$ cat src/rtl/adder_pipe_vr.sv
// Pipelined add/subtract unit with valid/ready handshakes, optional saturation and carry/overflow flags.
// All arithmetic happens on accept; later stages are elastic delay registers whose bubbles collapse.
module adder_pipe_vr #(
  parameter int N      = 8,
  parameter int STAGES = 2,
  parameter int SIGNED = 0
) (
  input  logic         clock,
  input  logic         reset_n,
  input  logic         in_valid,
  output logic         in_ready,
  input  logic [N-1:0] operand1,
  input  logic [N-1:0] operand2,
  input  logic         op_sub,
  input  logic         sat_en,
  output logic         out_valid,
  input  logic         out_ready,
  output logic [N-1:0] result,
  output logic         carry_out,
  output logic         overflow
);

  if (N < 2 || STAGES < 1) begin : g_param_check
    $error("adder_pipe_vr: illegal parameters N=%0d STAGES=%0d", N, STAGES);
  end

  localparam logic signed [N-1:0] SMAX = {1'b0, {(N-1){1'b1}}};
  localparam logic signed [N-1:0] SMIN = {1'b1, {(N-1){1'b0}}};

  // Returns {carry_or_borrow, overflow, wrapped_result}.
  function automatic logic [N+1:0] arith(input logic [N-1:0] a, input logic [N-1:0] b,
                                         input logic sub);
    logic [N:0] raw;
    logic       sovf;
    logic       ovf;
    if (sub) begin
      raw  = {1'b0, a} - {1'b0, b};
      sovf = (a[N-1] != b[N-1]) && (raw[N-1] != a[N-1]);
    end else begin
      raw  = {1'b0, a} + {1'b0, b};
      sovf = (a[N-1] == b[N-1]) && (raw[N-1] != a[N-1]);
    end
    ovf = (SIGNED != 0) ? sovf : raw[N];
    return {raw[N], ovf, raw[N-1:0]};
  endfunction

  // On signed overflow the true result always carries operand1's sign.
  function automatic logic [N-1:0] saturate(input logic [N-1:0] wrapped, input logic [N-1:0] a,
                                            input logic sub, input logic ovf, input logic sat);
    if (!sat || !ovf) return wrapped;
    if (SIGNED != 0) return a[N-1] ? SMIN : SMAX;
    return sub ? '0 : '1;
  endfunction

  logic [N+1:0] arith_p0;
  logic [N-1:0] res_p0;

  assign arith_p0 = arith(operand1, operand2, op_sub);
  assign res_p0   = saturate(arith_p0[N-1:0], operand1, op_sub, arith_p0[N], sat_en);

  logic [STAGES:1] vld_p;
  logic [STAGES:1] carry_p;
  logic [STAGES:1] ovf_p;
  logic [N-1:0]    res_p [1:STAGES];
  logic [STAGES:1] rdy;

  // A stage may load when it is empty or everything downstream can move.
  always_comb begin
    logic downstream_ok;
    rdy           = '0;
    downstream_ok = out_ready;
    for (int k = STAGES; k >= 1; k--) begin
      downstream_ok = downstream_ok || !vld_p[k];
      rdy[k]        = downstream_ok;
    end
  end

  always_ff @(posedge clock or negedge reset_n) begin
    if (!reset_n) begin
      vld_p   <= '0;
      carry_p <= '0;
      ovf_p   <= '0;
      for (int k = 1; k <= STAGES; k++) res_p[k] <= '0;
    end else begin
      // stage 1: computed operands enter
      if (rdy[1]) begin
        vld_p[1]   <= in_valid;
        res_p[1]   <= res_p0;
        carry_p[1] <= arith_p0[N+1];
        ovf_p[1]   <= arith_p0[N];
      end
      // stages 2..STAGES: delay registers
      for (int k = 2; k <= STAGES; k++) begin
        if (rdy[k]) begin
          vld_p[k]   <= vld_p[k-1];
          res_p[k]   <= res_p[k-1];
          carry_p[k] <= carry_p[k-1];
          ovf_p[k]   <= ovf_p[k-1];
        end
      end
    end
  end

  assign in_ready  = rdy[1];
  assign out_valid = vld_p[STAGES];
  assign result    = res_p[STAGES];
  assign carry_out = carry_p[STAGES];
  assign overflow  = ovf_p[STAGES];

endmodule

$ cat config.mk
export PLATFORM = ihp-sg13g2
export DESIGN_NAME = adder_pipe_vr
export DESIGN_NICKNAME = d
export VERILOG_FILES = /design/src/rtl/adder_pipe_vr.sv
export SDC_FILE = /design/constraint.sdc
export NUM_CORES = 1
export LEC_CHECK = 0
export BUFFER_PORTS_ARGS = -buffer_cell sg13g2_buf_2
export CAP_MARGIN = 25
export CELL_PAD_IN_SITES_DETAIL_PLACEMENT = 0
export CELL_PAD_IN_SITES_GLOBAL_PLACEMENT = 1
export CORE_UTILIZATION = 48
export DETAILED_ROUTE_END_ITERATION = 8
export PLACE_DENSITY_LB_ADDON = 0.1
export SLEW_MARGIN = 20
export SYNTH_ARGS = -nofsm -noshare
export SYNTH_HDL_FRONTEND = slang
export SYNTH_SLANG_ARGS = --single-unit
$ cat constraint.sdc
create_clock -name clock -period 3.1 [get_ports clock]
set_input_delay 0.31 -clock clock [delete_from_list [all_inputs] [get_ports clock]]
set_output_delay 0.31 -clock clock [all_outputs]
set_load 0.05 [all_outputs]
==> qor.txt, run 1 <==
# setup viols final -> 0
Peak VDD IR -> 0.984 mV
PD cells -> 246 nW/um^2
Synth cell types -> 35
Slew HR -> 0.850
TritonCTS buffer count -> 5
Mean Syn Cell Area -> 14.1 um^2
Total power -> 0.857 mW
Worst Setup SP -> operand2[0]
Design area -> 3480 um^2
Syn nets -> 249
CP required -> 3150 ps
Sink Count -> 20
Max Clock Skew -> 1.80 ps
R2r startpoint -> vld_p[2]$_DFFE_PN0P_
Nets -> 283
Final hold vios -> 0
Worst-Skew Late Latency -> 190 ps
Fraction of layout cells with a size suffix above 1 -> 0.201
Reg2Reg Depth -> 7
Worst R2R Setup Slack -> 1860 ps
Reg-to-reg endpoint -> res_p[14]$_DFFE_PN0P_
Synth Register Bits -> 20
Drc violations -> 0
I/O pin total -> 34
Area Growth Syn to Fin -> 8.79%
CTS tree -> built
Post-CTS Setup Bufs -> 0
Period utilization -> 0.637
Setup WS pre-CTS -> 940 ps
Final min period -> 1970 ps
Max cap viols -> 0
Post-Syn Area -> 3200 um^2
Sequential area share after synthesis -> 0.306
Num rows -> 21
DIE AREA -> 13600 um^2
Vias in the first global route -> 1619
FMAX -> 0.506 GHz
Die Ht -> 117 um
Yosys warns -> 1
Antenna Nets Post-Route -> 0
Root buffer cell -> buf_4
Cts hold-fix bufs -> 0
DR WL/cell -> 23.4 um
RSZ-0062 raised after global routing -> no
HPWL Detailed -> 5020 um
Reg clk slew, reported paths -> 40 ps
Post-cts gate resize count -> 0
Core Area -> 6440 um^2
LEAKAGE -> 197 nW
Slew @ Worst Pin -> 376 ps
Commonest non-fill, non-tap cell in the layout -> buf_2
Min-Delay Endpoint -> carry_p[1]$_DFFE_PN0P_
Run status -> completed
# diodes -> 0
Antenna violations before repair -> 0
DR pass1 iterations -> 4
DRT iter0 DRCs -> 115
Pin count of the biggest net entering global routing -> 9
Vias -> 1716
Worst setup EP type -> flop
Worst hold start -> carry_p[1]$_DFFE_PN0P_
WS Path Type -> primary input to flop
Setup TNS Final -> 0 ps
Worst EP arrival -> 2030 ps
Total gr overflow -> 0
Port buffer count -> 33
Startpoint types -> primary input
Initial Util -> 0.497
Drt via density -> 6.63
Global-route wire length before repair -> 9640 um
DP Area -> 3410 um^2
Crit path max fanout -> 8
Fin worst setup slack -> 1130 ps
Hold path cells -> 2
Well Taps -> 0
Most frequent cells in the layout -> buf_2, o21ai_1, dfrbpq_1
Synth Flop Type -> dfrbpq_1
Htree depth -> 2
Die X -> 117 um
Fillers -> 390
Routed WL -> 6060 um
GRT Util Overall -> 0.0612
Slew Viols, Final -> 0
Hold WC Path Type -> flop to flop
Gpl congestion -> 0.494
Gate count after technology mapping -> 227
CTS Buffer Depth -> 2
Max-fanout violation count -> 0
-- per-layer routing --
| metal | up-vias | GRT usage | wire length, um |
|---|---|---|---|
| Metal1 | 878 | - | - |
| Metal2 | 761 | 0.170 | 3160 |
| Metal3 | 77 | 0.0837 | 2430 |
| Metal4 | 0 | 0.00351 | 474 |
| Metal5 | - | 0 | 0 |
-- critical path, cell delays in order --
cell and delay (ps):
buf_2 60, buf_1 160, nor2_2 80, or3_1 180, a221oi_1 180, nor4_2 100, a221oi_1 360, nand3b_1 160
and4_1 170, nand4_1 160, o21ai_1 120
-- power breakdown --
part           switching, mW  internal [mW]
registers             0.0226          0.439
clock network         0.0522         0.0591
logic                  0.176          0.108
total                  0.251          0.606
-- flip-flops by register name, indices dropped and copies added (netlist names) --
signal / flops
carry_p: 2
result: 8
vld_p: 2
res_p: 8
-- final cells by class --
class                      instances  area [um^2]  area share
clock buffer                       5         72.6      0.0208
inverter                          10         54.4      0.0156
multi-input combinational        179         1990       0.571
sequential                        20          980       0.281
timing repair buffer              45          386       0.111
-- synth_stat cells (2+ instances only) --
| cell | n | area, um^2 |
|---|---|---|
| o21ai_1 | 22 | 200 |
| dfrbpq_1 | 20 | 980 |
| nor2_1 | 17 | 123 |
| buf_1 | 15 | 109 |
| xnor2_1 | 14 | 203 |
| a21oi_1 | 12 | 109 |
| inv_1 | 10 | 54.4 |
| mux2_1 | 10 | 181 |
| nand2_1 | 10 | 72.6 |
| nand2b_1 | 10 | 90.7 |
| nand3_1 | 9 | 81.6 |
| a22oi_1 | 8 | 86.8 |
| nand4_1 | 8 | 87.1 |
| nor3_1 | 7 | 63.5 |
| xor2_1 | 6 | 87.1 |
| a221oi_1 | 5 | 72.6 |
| and2_1 | 4 | 36.3 |
| and3_1 | 4 | 50.8 |
| nand3b_1 | 4 | 50.8 |
| nor2b_1 | 4 | 36.3 |
| nor4_2 | 4 | 87.1 |
| or2_1 | 4 | 36.3 |
| nor2_2 | 3 | 32.7 |
| or3_1 | 3 | 38.1 |
| a21oi_2 | 2 | 29.0 |
| mux2_2 | 2 | 39.9 |
| or4_1 | 2 | 29.0 |
-- per-stage QoR --
step / utilization / hold WS [ps] / std cells
after floorplan: - / 262 / 227
after global placement: 0.529 / 273 / 254
after detailed placement: 0.529 / 277 / 254
after CTS: 0.541 / 282 / 259
after global routing: 0.541 / 286 / 259
final: 0.541 / 284 / 259
-- worst max path at each step --
stage,end,slack (ps)
finish,res_p[14]$_DFFE_PN0P_,1130
detailed placement,carry_p[1]$_DFFE_PN0P_,940
global route,res_p[11]$_DFFE_PN0P_,960
floorplan,carry_p[1]$_DFFE_PN0P_,1360
global placement,carry_p[1]$_DFFE_PN0P_,990
CTS,carry_p[1]$_DFFE_PN0P_,1130
-- logic make-up after synthesis --
kind of cell,Yosys count,share of synthesized area
muxes,12,0.0692
DFF,20,0.306
AOI/OAI and AO/OA,51,0.164
buffers and inverters,28,0.0726
and+or+nand+nor,96,0.298
xor gates and xnor gates,20,0.0907
Note: power is estimated with default switching activity, not from simulation.
==> inputs of run 2 (changes only) <==
- ABC_AREA: default -> 1
- CORE_UTILIZATION: 48 -> 42
- clock period: 3.1 -> 2 ns (I/O delays scaled with it)
==> qor.txt, run 2 <==
Gate count after technology mapping -> 158
Most frequent cell after synthesis -> nand2_1
Crit path max fanout -> 7
CP required -> 2070 ps
DRT iter0 DRCs -> 22
Well Taps -> 0
DR pass1 iterations -> 4
Dominant cell type by area after synthesis -> dfrbpq_1
Synth Register Bits -> 20
Area Growth Syn to Fin -> 14.0%
Die X -> 110 um
Slew @ Worst Pin -> 278 ps
CP endpoint -> res_p[13]$_DFFE_PN0P_
Worst R2R Setup Slack -> 910 ps
Peak VDD IR -> 1.93 mV
Sequential area share after synthesis -> 0.412
DR WL/cell -> 17.6 um
Reg power frac -> 0.562
Synth Flop Type -> dfrbpq_1
RSZ-0062 raised after global routing -> no
Num rows -> 19
Root buffer cell -> buf_4
CTS Buffer Depth -> 2
Antenna violations before repair -> 0
Slew Viols, Final -> 0
Max cap viols -> 0
Core Util, Final -> 0.504
Run status -> completed
Most frequent cells in the layout -> nand2_1, buf_2, dfrbpq_1
# setup viols final -> 0
Synth cell count leaders -> nand2_1, dfrbpq_1, nand2_2
HPWL Detailed -> 2920 um
Nets -> 218
Hold WC Path Type -> primary input to flop
Htree depth -> 2
R2r startpoint -> vld_p[2]$_DFFE_PN0P_
GRT Util Overall -> 0.0406
Initial Util -> 0.442
Reg-to-reg endpoint -> res_p[8]$_DFFE_PN0P_
Period utilization -> 0.858
# diodes -> 0
Largest cells by area after synthesis -> dfrbpq_1, nand2_1, xor2_1
Reg clk slew, reported paths -> 40 ps
Drt via density -> 4.93
Syn nets -> 180
FMAX -> 0.583 GHz
DIE AREA -> 12100 um^2
P_sw -> 0.341 mW
LEAKAGE -> 178 nW
Reg2Reg Depth -> 7
Yosys warns -> 1
Post-Syn Area -> 2380 um^2
Drc violations -> 0
Worst-Skew Late Latency -> 180 ps
Pint -> 0.924 mW
Vias in the first global route -> 1056
Fraction of layout cells with a size suffix above 1 -> 0.309
PD cells -> 467 nW/um^2
Synth top area share -> 0.412
Max-fanout violation count -> 0
Max Clock Skew -> 2.03 ps
CTS tree -> built
Port buffer count -> 33
Die Ht -> 110 um
Comb pwr share -> 0.303
Worst Setup SP -> op_sub
Core Area -> 5380 um^2
Switching share of power -> 0.270
Worst setup EP type -> flop
I/O pin total -> 34
Total power -> 1.27 mW
Startpoint types -> primary input
WS Path Type -> primary input to flop
Synth cell types -> 22
Mean Syn Cell Area -> 15.0 um^2
Vias -> 957
Total gr overflow -> 0
TritonCTS buffer count -> 5
Final hold vios -> 0
Final min period -> 1720 ps
Gpl congestion -> 0.482
Worst EP arrival -> 1790 ps
Pin count of the biggest net entering global routing -> 9
Global-route wire length before repair -> 5460 um
Antenna Nets Post-Route -> 0
Commonest non-fill, non-tap cell in the layout -> nand2_1
Slew HR -> 0.889
Clock Power Share -> 0.135
Routed WL -> 3410 um
Sink Count -> 20
==> run 2: changes by cell type after synthesis, sizes merged, moves of 5 or more <==
cell / before / now
a21oi: 14 / 2
a221oi: 5 / 0
a22oi: 8 / 0
buf: 18 / 13
nand2: 11 / 65
nand2b: 10 / 3
nand4: 8 / 0
nor2: 20 / 3
nor3: 7 / 1
o21ai: 22 / 3
or2: 5 / 0
xnor2: 14 / 7
xor2: 6 / 13
==> run 2: layout make-up <==
type                            count  area [um^2]
Timing Repair Buffer               44          386
Sequential cell                    20          980
Inverter                            7         50.8
Fill cell                         342         2670
Multi-Input combinational cell    118         1220
Clock buffer                        5         72.6
==> run 2: critical path, cell delays in order <==
cell and delay [ps]:
buf_2 90, buf_1 120, nand2_1 80, a21oi_1 120, o21ai_1 110, nand2_1 60
nand2_2 60, nand2_2 40, nand2_2 60, nand2_2 40, nand2_2 60, nand2_2 40
nand2_2 60, nand2_2 40, nand2_2 60, nand2_2 50, nand3_1 90, nand2_2 60
nand3_1 120, buf_4 130, nand2_1 40, nand2_1 50, nand2_1 30
==> run 2: worst min path at each step <==
stage,cells after the start,slack (ps),endpoint,start
floorplan,2,270,vld_p[2]$_DFFE_PN0P_,vld_p[1]$_DFFE_PN0P_
global placement,2,280,res_p[13]$_DFFE_PN0P_,res_p[13]$_DFFE_PN0P_
finish,2,170,vld_p[1]$_DFFE_PN0P_,in_valid
global route,2,160,vld_p[1]$_DFFE_PN0P_,in_valid
CTS,2,170,vld_p[1]$_DFFE_PN0P_,in_valid
detailed placement,2,290,res_p[15]$_DFFE_PN0P_,res_p[15]$_DFFE_PN0P_
==> run 2: routing by layer <==
layer	wire length (um)	up-vias	track usage
Metal1	-	574	-
Metal5	0	-	0
Metal2	1830	383	0.0970
Metal4	0	0	0
Metal3	1590	0	0.0687
==> run 2: timing repair <==
item                                    in CTS  in global routing
setup buffers                                0                  1
resized for setup                            0                  0
endpoints found under the setup margin       0                  2
hold buffers                                 0                  0
==> run 2: cells by family after synthesis <==
logic type | Yosys count | synth area share
AOI/OAI and AO/OA | 5 | 0.0191
xor gates and xnor gates | 20 | 0.122
buffers and inverters | 20 | 0.0740
DFF | 20 | 0.412
and+or+nand+nor | 83 | 0.295
muxes | 10 | 0.0771
==> run 2: power by group through the flow <==
stage,sequential [mW],clock [mW],combinational (mW)
2_1_floorplan,0.719,0,0.304
5_1_grt,0.722,0.195,0.419
3_5_place_dp,0.720,0,0.387
4_1_cts,0.714,0.176,0.388
3_3_place_gp,0.719,0,0.384
6_report,0.712,0.171,0.383
==> run 2: per-stage QoR <==
stage	setup TNS, ps	worst slack, ps	instance area, um^2	instances	hold WS (ps)
floorplan	0	394	2380	158	266
detailed placement	-382	-66.9	2620	188	287
global route	0	140	2710	194	159
finish	0	284	2710	194	173
CTS	0	127	2700	193	167
global placement	-13.0	-13.0	2620	188	283
